## src/rtl/paritychk_rx_if.sv

```systemverilog
//------------------------------------------------------------------------------
// paritychk_rx_if : serial-in / parallel-out bundle for the parity checker.
// Rev 1.0 - initial release
//------------------------------------------------------------------------------
`default_nettype none

interface paritychk_rx_if #(
   parameter int DATA_W = 4,
   parameter int CNT_W  = 8
);
   logic              start;
   logic              din;
   logic              din_valid;
   logic [DATA_W-1:0] data_out;
   logic              valid;
   logic              par_err;
   logic              busy;
   logic [CNT_W-1:0]  err_cnt;

   modport master (
      output start, din, din_valid,
      input  data_out, valid, par_err, busy, err_cnt
   );

   modport slave (
      input  start, din, din_valid,
      output data_out, valid, par_err, busy, err_cnt
   );
endinterface

`default_nettype wire

```

## src/rtl/paritychk_rx.sv

```systemverilog
//------------------------------------------------------------------------------
// paritychk_rx : serial even-parity frame receiver, MSB first, parallel output.
// Optional saturating bad-frame counter enabled by macro PARITYCHK_ERR_CNT_EN.
// Rev 1.0 - initial release
//------------------------------------------------------------------------------
`default_nettype none

module paritychk_rx #(
   parameter int DATA_W = 4,
   parameter int CNT_W  = 8
) (
   input wire logic        clk,
   input wire logic        rst,
   paritychk_rx_if.slave   bus
);
   localparam int BCNT_W = $clog2(DATA_W + 1);

   typedef enum logic [1:0] {
      S_IDLE   = 2'd0,
      S_DATA   = 2'd1,
      S_PARITY = 2'd2
   } state_t;

   state_t              r_state;
   logic [DATA_W-1:0]   r_shreg;
   logic [BCNT_W-1:0]   r_bit_cnt;
   logic [DATA_W-1:0]   r_data_out;
   logic                r_valid;
   logic                r_par_err;
   logic                r_busy;

   logic [DATA_W-1:0]   w_shreg_next;
   logic                w_frame_done;
   logic                w_frame_bad;

   // A one-bit frame has nothing to shift along, so the slice is special-cased.
   generate
      if (DATA_W == 1) begin : g_shift_1
         assign w_shreg_next = bus.din;
      end else begin : g_shift_n
         assign w_shreg_next = {r_shreg[DATA_W-2:0], bus.din};
      end
   endgenerate

   assign w_frame_done = (r_state == S_PARITY) && bus.din_valid;
   assign w_frame_bad  = ^{r_shreg, bus.din};

   always_ff @(posedge clk or posedge rst) begin
      if (rst) begin
         r_state    <= S_IDLE;
         r_shreg    <= '0;
         r_bit_cnt  <= '0;
         r_data_out <= '0;
         r_valid    <= 1'b0;
         r_par_err  <= 1'b0;
         r_busy     <= 1'b0;
      end else begin
         r_valid <= 1'b0;
         case (r_state)
            S_IDLE: begin
               if (bus.start) begin
                  r_state   <= S_DATA;
                  r_bit_cnt <= '0;
                  r_busy    <= 1'b1;
               end
            end
            S_DATA: begin
               if (bus.din_valid) begin
                  r_shreg   <= w_shreg_next;
                  r_bit_cnt <= r_bit_cnt + 1'b1;
                  if (r_bit_cnt == BCNT_W'(DATA_W - 1)) begin
                     r_state <= S_PARITY;
                  end
               end
            end
            S_PARITY: begin
               if (bus.din_valid) begin
                  r_data_out <= r_shreg;
                  r_par_err  <= w_frame_bad;
                  r_valid    <= 1'b1;
                  r_busy     <= 1'b0;
                  r_state    <= S_IDLE;
               end
            end
            default: begin
               r_state <= S_IDLE;
               r_busy  <= 1'b0;
            end
         endcase
      end
   end

`ifdef PARITYCHK_ERR_CNT_EN
   logic [CNT_W-1:0] r_err_cnt;

   // Updated on the same edge as par_err so the count is current during valid.
   always_ff @(posedge clk or posedge rst) begin
      if (rst) begin
         r_err_cnt <= '0;
      end else if (w_frame_done && w_frame_bad && (r_err_cnt != {CNT_W{1'b1}})) begin
         r_err_cnt <= r_err_cnt + 1'b1;
      end
   end

   assign bus.err_cnt = r_err_cnt;
`else
   assign bus.err_cnt = '0;
`endif

   assign bus.data_out = r_data_out;
   assign bus.valid    = r_valid;
   assign bus.par_err  = r_par_err;
   assign bus.busy     = r_busy;

endmodule

`default_nettype wire

```

## src/flat_wrapper.sv

```systemverilog
// flat-port wrapper written by rule: the top's interface ports become plain ports
module paritychk_rx_flat 
#(
   parameter int DATA_W = 4,
   parameter int CNT_W  = 8
)
  (clk, rst, bus_start, bus_din, bus_din_valid, bus_data_out, bus_valid, bus_par_err, bus_busy, bus_err_cnt);
  paritychk_rx_if #(.DATA_W(DATA_W), .CNT_W(CNT_W)) bus_i ();
  input wire logic clk;
  input wire logic rst;
  input wire logic [$bits(bus_i.start)-1:0] bus_start;
  input wire logic [$bits(bus_i.din)-1:0] bus_din;
  input wire logic [$bits(bus_i.din_valid)-1:0] bus_din_valid;
  output wire logic [$bits(bus_i.data_out)-1:0] bus_data_out;
  output wire logic [$bits(bus_i.valid)-1:0] bus_valid;
  output wire logic [$bits(bus_i.par_err)-1:0] bus_par_err;
  output wire logic [$bits(bus_i.busy)-1:0] bus_busy;
  output wire logic [$bits(bus_i.err_cnt)-1:0] bus_err_cnt;
  assign bus_i.start = bus_start;
  assign bus_i.din = bus_din;
  assign bus_i.din_valid = bus_din_valid;
  assign bus_data_out = bus_i.data_out;
  assign bus_valid = bus_i.valid;
  assign bus_par_err = bus_i.par_err;
  assign bus_busy = bus_i.busy;
  assign bus_err_cnt = bus_i.err_cnt;
  paritychk_rx #(.DATA_W(DATA_W), .CNT_W(CNT_W)) u_core (.clk(clk), .rst(rst), .bus(bus_i));
endmodule
```

## config.mk

```make
export PLATFORM = asap7
export DESIGN_NAME = paritychk_rx_flat
export DESIGN_NICKNAME = d
export VERILOG_FILES = /design/src/rtl/paritychk_rx_if.sv /design/src/rtl/paritychk_rx.sv /design/src/flat_wrapper.sv
export SDC_FILE = /design/constraint.sdc
export NUM_CORES = 1
export LEC_CHECK = 0
export ABC_AREA = 1
export BUFFER_PORTS_ARGS = -buffer_cell BUFx3_ASAP7_75t_R
export CAP_MARGIN = 30
export CORE_MARGIN = 1
export CORE_UTILIZATION = 48
export CORNER = TC
export CTS_CLUSTER_SIZE = 24
export DETAILED_ROUTE_END_ITERATION = 16
export PLACE_DENSITY_LB_ADDON = 0.12
export SLEW_MARGIN = 40
export SYNTH_ARGS = -nofsm -noshare
export SYNTH_HDL_FRONTEND = slang
export SYNTH_SLANG_ARGS = --single-unit
```

## constraint.sdc

```tcl
# times in ps, capacitances in fF
create_clock -name clk -period 200 [get_ports clk]
set_input_delay 20 -clock clk [delete_from_list [all_inputs] [get_ports clk]]
set_output_delay 20 -clock clk [all_outputs]
set_load 1 [all_outputs]
```

==> results of run 1 <==
-- cell families after synthesis --
logic type	Yosys count	share of synthesized area [%]
compound gates	16	12.7
flops	16	50.4
buf+inv	31	15.1
simple gates	21	15.7
other cells	2	0.726
xor+xnor	4	5.33
-- cell type report --
| class | instances | area (sq um) |
|---|---|---|
| Multi-Input combinational cell | 41 | 4.16 |
| Clock buffer | 4 | 0.394 |
| Sequential cell | 16 | 6.07 |
| Timing Repair Buffer | 23 | 2.08 |
| Fill cell | 145 | 8.38 |
| Tie cell | 24 | 1.05 |
| Tap cell | 36 | 1.05 |
| Inverter | 21 | 0.962 |
-- repair_timing --
item,4_1_cts,5_1_grt
endpoints found under the hold margin,4,0
gates cloned,0,0
hold buffers,3,0
setup buffers,0,1
setup endpoints to repair,5,10
gates resized for setup,3,3
pin swaps,1,1
-- cell usage in the layout (no fill, tap or decap), drive strengths merged --
cell,n
AND2,1
AND3,1
AO21,12
AO32,1
AOI21,1
AOI22,1
BUF,27
DFFASRHQN,16
INV,21
NAND2,7
NOR2,8
OA21,1
OR3,4
TIEHI,16
TIELO,8
XOR2,4
-- sequential cells by signal, summed over array words and instances, names as in the netlist --
register / cells
u_core.r_shreg: 4
u_core.r_state: 2
u_core.bus.data_out: 4
u_core.bus.busy: 1
u_core.r_bit_cnt: 3
u_core.bus.par_err: 1
u_core.bus.valid: 1
-- per-stage QoR --
stage / instances / hold slack (ps) / setup WS, ps
final: 165 / 1.36 / 0.874
after global routing: 165 / 1.21 / -4.34
after CTS: 164 / 2.07 / -1.92
after detailed placement: 157 / 46.7 / -5.24
after global placement: 157 / 46.8 / -2.59
after floorplan: 112 / 27.9 / -7.77
-- report_power, final --
group / total [mW] / switching [mW] / leakage (nW) / internal, mW
clock: 0.0616 / 0.0295 / 0.443 / 0.0321
combinational: 0.244 / 0.108 / 7.06 / 0.136
sequential: 0.175 / 0.0280 / 2.76 / 0.147
total: 0.481 / 0.165 / 10.3 / 0.315
-- metal layers --
layer	wire (um)	vias up	part of all wire [%]	GRT usage (%)
M7	0	-	0	0
M6	0	0	0	0
M5	12	0	6.9	3.19
M4	10	17	5.7	2.11
M3	79	31	45	8.67
M2	73	423	42	10.4
M1	-	314	-	-
-- final timing paths --
check / depth (start not counted) / to / slack [ps]
min in group clk: 3 / u_core.r_shreg[0]$_DFFE_PP0P_ / 11
max in group asynchronous: 2 / u_core.bus.data_out[0]$_DFFE_PP0P_ / 171
min: 2 / u_core.r_shreg[0]$_DFFE_PP0P_ / 1
max: 4 / u_core.r_shreg[3]$_DFFE_PP0P_ / 0.9
max reg2reg: 4 / u_core.r_shreg[3]$_DFFE_PP0P_ / 0.9
min reg2reg: 1 / u_core.r_bit_cnt[1]$_DFFE_PP0P_ / 64
==> run_results.csv, run 1 <==
group,metric,value,unit
route,drt_iter0_markers,30,
power,powerDensity,30500,nW/um^2
min_path,hp-class,"in -> async",
sta,finalSetupViolations,0,
die,dieArea,49.1,sq um
sta,maxSlewHeadroom,58.1,%
power,irDropWorstVdd,0.0103,V
clocking,cts_tree,"done",
worst_setup_path,cp_max_fo,6,
die,die_x,7.01,um
worst_setup_path,cpPeakStageDelay,76,ps
worst_setup_path,arrival,226,ps
clocking,insertion_delay,44,ps
grt,overflow,0,
sta,tns,0,ps
worst_setup_path,cp.required,227,ps
clocking,clock-sinks,16,
die,io_pins,20,
final_layout,utilization,65.3,%
worst_setup_path,regToRegStartpoint,"u_core.r_state[0]$_DFFE_PP0P_",
final_layout,area_growth_syn_to_layout,30.9,%
worst_setup_path,start_kind,"flop",
status,status,"finished, final reports clean",
placement,gpl.final_weighted_congestion,0.510,
sta,layout_min_cycle_time,199,ps
sta,slew_violations,0,
synthesis,syn_avg_cell_area,0.134,sq um
synthesis,synth_flop_cell,"DFFASRHQNx1",
synthesis,ys.warnings.count,1,
clocking,cts_buffer_depth,2,
synthesis,synth_area_leaders,"DFFASRHQNx1 50%, AO21x1 8.7%, INVx1 6.9%, NOR2x1 5.8%, XOR2x2 5.3%",
route,drc,0,
final_layout,num_antenna_cells,0,
synthesis,async_flop_share,100,%
run,drv_cap,0,
worst_setup_path,critPathSlowestCell,"DFFASRHQNx1",
worst_setup_path,end_kind,"flop",
synthesis,syn_area,12.0,sq um
placement,dpl_cell_area,14.9,sq um
final_layout,design_area,15.8,sq um
placement,place_hpwl,138,um
final_layout,nets,135,
route,routed_wl,175,um
synthesis,synth_common_cells,"19 x INVx1, 16 x DFFASRHQNx1, 12 x AO21x1",
placement,portBuffers,11,
synthesis,synth.yosys.seq_area_share,50.4,%
sta,finalCritPeriodShare,99.6,%
worst_setup_path,crit_family,"flip-flops",
clocking,cts_made_buffers,3,
route,viasPerCell,4.76,
synthesis,ys_seq_elements,16,
grt,grt_usage,4.87,%
clocking,cts-root-buf,"BUFx2",
clocking,clkTransAtPathRegs,29,ps
route,first_pass_iters,2,
worst_setup_path,worstPathCellList,"OR3x2 -> BUFx6f -> NOR2x1 -> AO21x1",
synthesis,yosysTopAreaCellShare,50.4,%
sta,fin_worst_skew,4.44,ps
power,leakage,10.3,nW
die,die_y,7.01,um
grt,grt_pass1_wl,303,um
route,vias,785,
synthesis,yosysUniqueCellTypes,19,
sta,max_freq,5.02,GHz
worst_setup_path,crit_path_start,"u_core.r_state[0]$_DFFE_PP0P_",
die,initial_core_util,49.9,%
worst_setup_path,crit_buf_inv,1,
power,finalPower,0.481,mW
final_layout,drive_above_1_share,31.0,%
route,wl_per_cell,1.06,um
route,ant_nets,0,
grt,grt_max_degree,17,
sta,rsz0062_at_grt,"yes",
grt,grt_pass1_vias,733,
die,core.rowCount,18,
sta,finalHoldViolCount,0,
clocking,htreeDepth,1,
die,coreArea,24.1,sq um
worst_setup_path,crit_type,"reg -> reg",
sta,worst_slew_pin_slew,134,ps
synthesis,synth.most_common_cell,"INVx1",
synthesis,syn_inst,90,
synthesis,synth_area_leader_cell,"DFFASRHQNx1",
(Power assumes the default switching activity.)
==> run 2, diff against run 1 <==
--- a/config.mk
+++ b/config.mk
@@ -5,7 +5,6 @@
 export SDC_FILE = /design/constraint.sdc
 export NUM_CORES = 1
 export LEC_CHECK = 0
-export ABC_AREA = 1
 export BUFFER_PORTS_ARGS = -buffer_cell BUFx3_ASAP7_75t_R
 export CAP_MARGIN = 30
 export CORE_MARGIN = 1
==> run 2 against run 1 <==
  * Utilization down 3.1 points
  * Largest cell class unchanged
  * Sequential share of layout area up 1.1 points
  * Critical path depth down 1
==> run_results.csv, run 2 <==
group,metric,value,unit
synthesis,syn_inst,88,
sta,finalSetupViolations,0,
status,status,"finished, final reports clean",
power,finalPower,0.442,mW
synthesis,syn_avg_cell_area,0.142,sq um
clocking,cts_buffer_depth,2,
grt,grt_pass1_vias,742,
clocking,postCtsResizedCells,0,
worst_setup_path,cp_max_fo,11,
route,routed_wl,180,um
final_layout,layout_commonest_cell,"BUFx3",
sta,max_freq,5.24,GHz
die,dieArea,50.4,sq um
power,clkPwrFrac,9.9,%
final_layout,multiInputGateArea,4.78,sq um
power,powerDensity,28800,nW/um^2
synthesis,synth.most_common_cell,"DFFASRHQNx1",
synthesis,synth_flop_cell,"DFFASRHQNx1",
worst_setup_path,critPathSlowestCell,"DFFASRHQNx1",
sta,fin_worst_skew,3.46,ps
worst_setup_path,cpPeakStageDelay,71,ps
route,viasPerCell,4.90,
route,ant_nets,0,
grt,grt_usage,4.79,%
die,core.rowCount,18,
min_path,hp-class,"in -> async",
sta,finalHoldViolCount,0,
power,power.switching,0.157,mW
die,coreArea,24.7,sq um
power,comb_power_share,49.5,%
grt,grt_pass1_wl,306,um
placement,gpl.final_weighted_congestion,0.480,
final_layout,seq_area,6.07,sq um
clocking,cts-root-buf,"BUFx2",
worst_setup_path,crit_type,"reg -> reg",
clocking,insertion_delay,43,ps
clocking,cts_made_buffers,3,
sta,rsz0062_at_grt,"no",
sta,tns,0,ps
worst_setup_path,start_kind,"flop",
clocking,postCtsSetupBuffers,0,
final_layout,final_cell_mix,"17 x BUFx3, 16 x DFFASRHQNx1, 16 x TIEHIx1, 14 x INVx1, 8 x TIELOx1",
worst_setup_path,end_kind,"flop",
die,initial_core_util,50.7,%
synthesis,synth_common_cells,"16 x DFFASRHQNx1, 14 x INVx1, 9 x BUFx2",
route,routed-wl-m4,18,um
final_layout,drive_above_1_share,31.7,%
sta,slew_violations,0,
synthesis,yosysTopAreaCellShare,48.5,%
sta,finalCritPeriodShare,95.5,%
run,drv_cap,0,
die,die_y,7.10,um
sta,maxSlewHeadroom,57.5,%
synthesis,yosysUniqueCellTypes,23,
route,drc,0,
route,dr_wl_m3,81,um
worst_setup_path,cp.required,227,ps
die,die_x,7.10,um
synthesis,synth.yosys.seq_area_share,48.5,%
synthesis,async_flop_share,100,%
final_layout,num_antenna_cells,0,
power,pwr-share-seq,40.6,%
worst_setup_path,reg2reg_depth,3,
grt,overflow,0,
synthesis,synth_area_leader_cell,"DFFASRHQNx1",
synthesis,ys.warnings.count,1,
power,p_int,0.285,mW
clocking,postCtsHoldBufs,1,
route,wl_per_cell,1.15,um
power,irDropWorstVdd,0.0107,V
placement,pre_cts_ws,11.7,ps
sta,worst_slew_pin_slew,136,ps
power,leakage,10.2,nW
sta,setup_ws,9.01,ps
route,drt_iter0_markers,7,
die,io_pins,20,
final_layout,area_growth_syn_to_layout,22.8,%
route,vias,764,
clocking,htreeDepth,1,
synthesis,ys_seq_elements,16,
worst_setup_path,arrival,218,ps
clocking,clock-sinks,16,
placement,portBuffers,11,
worst_setup_path,worstPathCellList,"INVx1 -> AND3x2 -> OA21x2",
grt,grt_max_degree,17,
placement,place_hpwl,142,um
clocking,cts_tree,"done",
route,first_pass_iters,2,
sta,fin_hold_ws,3.16,ps
sta,layout_min_cycle_time,191,ps
route,top_layer,"M5",
synthesis,synth_area_leaders,"DFFASRHQNx1 49%, OA21x2 5.7%, BUFx2 5.3%, INVx1 4.9%, NAND2x1 4.2%",
clocking,clkTransAtPathRegs,27,ps
placement,dpl_cell_area,15.0,sq um
final_layout,nets,127,
final_layout,fillCellCount,133,
route,wl_m2,70,um
power,switching_share,35.6,%
final_layout,design_area,15.3,sq um
synthesis,syn_area,12.5,sq um
## run 2: changes by cell type after synthesis, sizes merged, moves of 5 or more
cell / delta
OA21: +6
INV: -7
AO21: -7
NOR2: -5
## run 2: worst paths after layout
kind                                                      endpoint  slack, ps                           from
worst min register to register       u_core.r_shreg[3]$_DFFE_PP0P_         66  u_core.r_shreg[3]$_DFFE_PP0P_
worst min-delay path               u_core.r_bit_cnt[0]$_DFFE_PP0P_          3                            rst
worst max-delay path            u_core.bus.data_out[1]$_DFFE_PP0P_          9  u_core.r_state[1]$_DFFE_PP0P_
min in group clk                        u_core.bus.valid$_DFF_PP0_          8                  bus_din_valid
worst max register to register  u_core.bus.data_out[1]$_DFFE_PP0P_          9  u_core.r_state[1]$_DFFE_PP0P_
max in group asynchronous          u_core.r_bit_cnt[2]$_DFFE_PP0P_        170                            rst
## run 2: power groups by stage
| stage | registers, mW | logic, mW | clock network, mW |
|---|---|---|---|
| detailed placement | 0.183 | 0.220 | 0 |
| global route | 0.183 | 0.231 | 0.0468 |
| global placement | 0.182 | 0.218 | 0 |
| floorplan | 0.180 | 0.173 | 0 |
| finish | 0.180 | 0.219 | 0.0439 |
| CTS | 0.180 | 0.221 | 0.0444 |
## run 2: per-stage QoR
| stage | instances | util [%] |
|---|---|---|
| floorplan | 110 | - |
| global placement | 152 | 61.0 |
| detailed placement | 152 | 61.0 |
| CTS | 156 | 62.2 |
| global route | 156 | 62.2 |
| finish | 156 | 62.2 |
## run 2: kinds of logic after synthesis
family          share of synthesized area [%]
flops                                    48.5
xor+xnor                                 5.48
buf+inv                                  12.5
simple gates                             14.6
other cells                             0.700
compound gates                           18.2
## run 2: cell type report
type | instances | share of cell area [%]
multi-input combinational | 45 | 31.2
tap | 36 | 6.84
sequential | 16 | 39.5
timing repair buffer | 18 | 10.2
inverter | 14 | 3.99
clock buffer | 3 | 1.43
tie | 24 | 6.84
## run 2: critical path: cells and delay by family, from the launching register on
kind                   cells  cell delay (ps)
AND/OR/NAND/NOR            1               51
AO/OA/AOI/OAI              1               30
flip-flops                 1               71
buffers and inverters      1               22
## run 2: per-layer routing
metal / vias up / GRT usage [%]
M5: 0 / 2.56
M1: 307 / -
M6: 0 / 0
M2: 400 / 11.2
M4: 15 / 1.92
M3: 42 / 8.23
M7: - / 0
==> run 3, diff against run 2 <==
--- a/config.mk
+++ b/config.mk
@@ -8,8 +8,9 @@
 export BUFFER_PORTS_ARGS = -buffer_cell BUFx3_ASAP7_75t_R
 export CAP_MARGIN = 30
 export CORE_MARGIN = 1
-export CORE_UTILIZATION = 48
+export CORE_UTILIZATION = 51
 export CORNER = TC
+export CTS_BUF_LIST = BUFx4_ASAP7_75t_R
 export CTS_CLUSTER_SIZE = 24
 export DETAILED_ROUTE_END_ITERATION = 16
 export PLACE_DENSITY_LB_ADDON = 0.12
@@ -17,3 +18,4 @@
 export SYNTH_ARGS = -nofsm -noshare
 export SYNTH_HDL_FRONTEND = slang
 export SYNTH_SLANG_ARGS = --single-unit
+export TNS_END_PERCENT = 5
==> run 3 against run 2 <==
  * Clock power rose by 33%
  * Critical path type unchanged
  * Clock skew is 1.5 ps lower
  * Die area is 4.3% lower
  * Combinational power about the same
  * Critical path depth down 1
  * Global-route usage rose by 0.50 points
==> run_results.csv, run 3 (synthesis gave the netlist of run 2 again) <==
group,metric,value,unit
power,irDropWorstVdd,0.00957,V
clocking,cts_tree,"done",
clocking,cts-root-buf,"BUFx4",
min_path,min-delay-start,"bus_din_valid",
clocking,clock-sinks,16,
grt,grt_pass1_vias,768,
sta,maxSlewHeadroom,60.0,%
worst_setup_path,arrival,223,ps
worst_setup_path,end_kind,"flop",
sta,slew_violations,0,
sta,worst_slew_pin_slew,128,ps
placement,placed_cells,152,
route,viasPerCell,4.92,
status,status,"finished, final reports clean",
grt,overflow,0,
clocking,postCtsHoldBufs,2,
sta,finalSetupViolations,0,
placement,gpl.final_weighted_congestion,0.476,
power,finalPower,0.459,mW
die,die_x,6.95,um
worst_setup_path,crit_type,"reg -> reg",
placement,portBuffers,11,
clocking,insertion_delay,50,ps
sta,setup_ws,10.9,ps
min_path,hold_depth,2,
clocking,htreeDepth,1,
final_layout,area_growth_syn_to_layout,24.5,%
min_path,hp-class,"in -> reg",
worst_setup_path,start_kind,"flop",
clocking,cts_made_buffers,3,
die,core.rowCount,18,
final_layout,nets,128,
sta,rsz0062_at_grt,"no",
worst_setup_path,cp_max_fo,11,
route,first_pass_iters,2,
final_layout,final_cell_mix,"17 x BUFx3, 16 x DFFASRHQNx1, 16 x TIEHIx1, 14 x INVx1, 8 x TIELOx1",
worst_setup_path,rr_endpoint,"u_core.bus.data_out[1]$_DFFE_PP0P_",
power,leakage,10.5,nW
placement,place_hpwl,146,um
run,drv_cap,0,
final_layout,drive_above_1_share,32.8,%
die,die_y,6.95,um
clocking,postCtsResizedCells,0,
clocking,cts_buffer_depth,2,
grt,grt_usage,5.30,%
placement,pre_cts_ws,13.2,ps
clocking,postCtsSetupBuffers,0,
power,powerDensity,29500,nW/um^2
final_layout,layout_commonest_cell,"BUFx3",
die,io_pins,20,
worst_setup_path,regToRegStartpoint,"u_core.r_state[0]$_DFFE_PP0P_",
grt,grt_pass1_wl,320,um
die,dieArea,48.3,sq um
worst_setup_path,rrSetupSlack,11,ps
die,coreArea,23.9,sq um
sta,finalCritPeriodShare,94.5,%
sta,fin_worst_skew,1.96,ps
route,drt_iter0_markers,11,
sta,layout_min_cycle_time,189,ps
clocking,clkTransAtPathRegs,19,ps
sta,finalHoldViolCount,0,
min_path,whs_endpoint,"u_core.bus.valid$_DFF_PP0_",
sta,max_freq,5.29,GHz
grt,grt_max_degree,17,
worst_setup_path,cp.required,234,ps
sta,tns,0,ps
route,drc,0,
final_layout,num_antenna_cells,0,
final_layout,instances_no_fill,158,
route,routed_wl,182,um
route,wl_per_cell,1.15,um
worst_setup_path,reg2reg_depth,2,
die,initial_core_util,52.3,%
route,ant_nets,0,
route,vias,778,
[run 3: cell count changes in the layout (fill, tap and decap cells not counted), sizes merged]
| cell | before | now |
|---|---|---|
| BUF | 21 | 22 |
| INV | 14 | 15 |
[run 3: final cells by class]
class	count	area, sq um
clock buffer	3	0.306
clock inverter	1	0.0583
fill	116	8.33
inverter	14	0.612
multi-input combinational	45	4.78
sequential	16	6.07
tap	36	1.05
tie	24	1.05
timing repair buffer	19	1.63
[run 3: how the worst max path moves through the flow]
stage                     cells past startpoint                       startpoint                                 end  slack [ps]
after CTS                                     3    u_core.r_state[1]$_DFFE_PP0P_  u_core.bus.data_out[1]$_DFFE_PP0P_          11
final                                         2    u_core.r_state[0]$_DFFE_PP0P_  u_core.bus.data_out[1]$_DFFE_PP0P_          11
after global routing                          4    u_core.r_state[1]$_DFFE_PP0P_      u_core.bus.par_err$_DFFE_PP0P_           4
after detailed placement                      4  u_core.r_bit_cnt[1]$_DFFE_PP0P_     u_core.r_bit_cnt[1]$_DFFE_PP0P_          13
after floorplan                               4    u_core.r_shreg[0]$_DFFE_PP0P_      u_core.bus.par_err$_DFFE_PP0P_          10
after global placement                        4    u_core.r_state[1]$_DFFE_PP0P_      u_core.bus.par_err$_DFFE_PP0P_          14
[run 3: metal layers]
layer	track usage [%]	vias up	wire [um]
M3	9.51	41	83
M6	0	0	0
M7	0	-	0
M4	2.38	16	13
M1	-	310	-
M5	3.57	0	11
M2	11.0	411	73
[run 3: critical path, stage by stage, from the launching register on]
cell	delay [ps]
DFFASRHQNx1	82
AND3x2	59
OA21x2	30
[run 3: where the power goes]
group          total, mW  switching (mW)  internal (mW)
Combinational      0.217          0.0941          0.123
Clock             0.0586          0.0302         0.0284
Sequential         0.183          0.0362          0.147
Total              0.459           0.161          0.298
[run 3: stage by stage]
| stage | utilization (%) | hold WS (ps) | cell area (sq um) |
|---|---|---|---|
| 2_1_floorplan | - | 30.7 | 13.5 |
| 3_3_place_gp | 63.0 | 48.7 | 15.0 |
| 3_5_place_dp | 63.0 | 48.9 | 15.0 |
| 4_1_cts | 65.1 | 1.64 | 15.6 |
| 5_1_grt | 65.1 | 1.36 | 15.6 |
| 6_report | 65.1 | 2.20 | 15.6 |
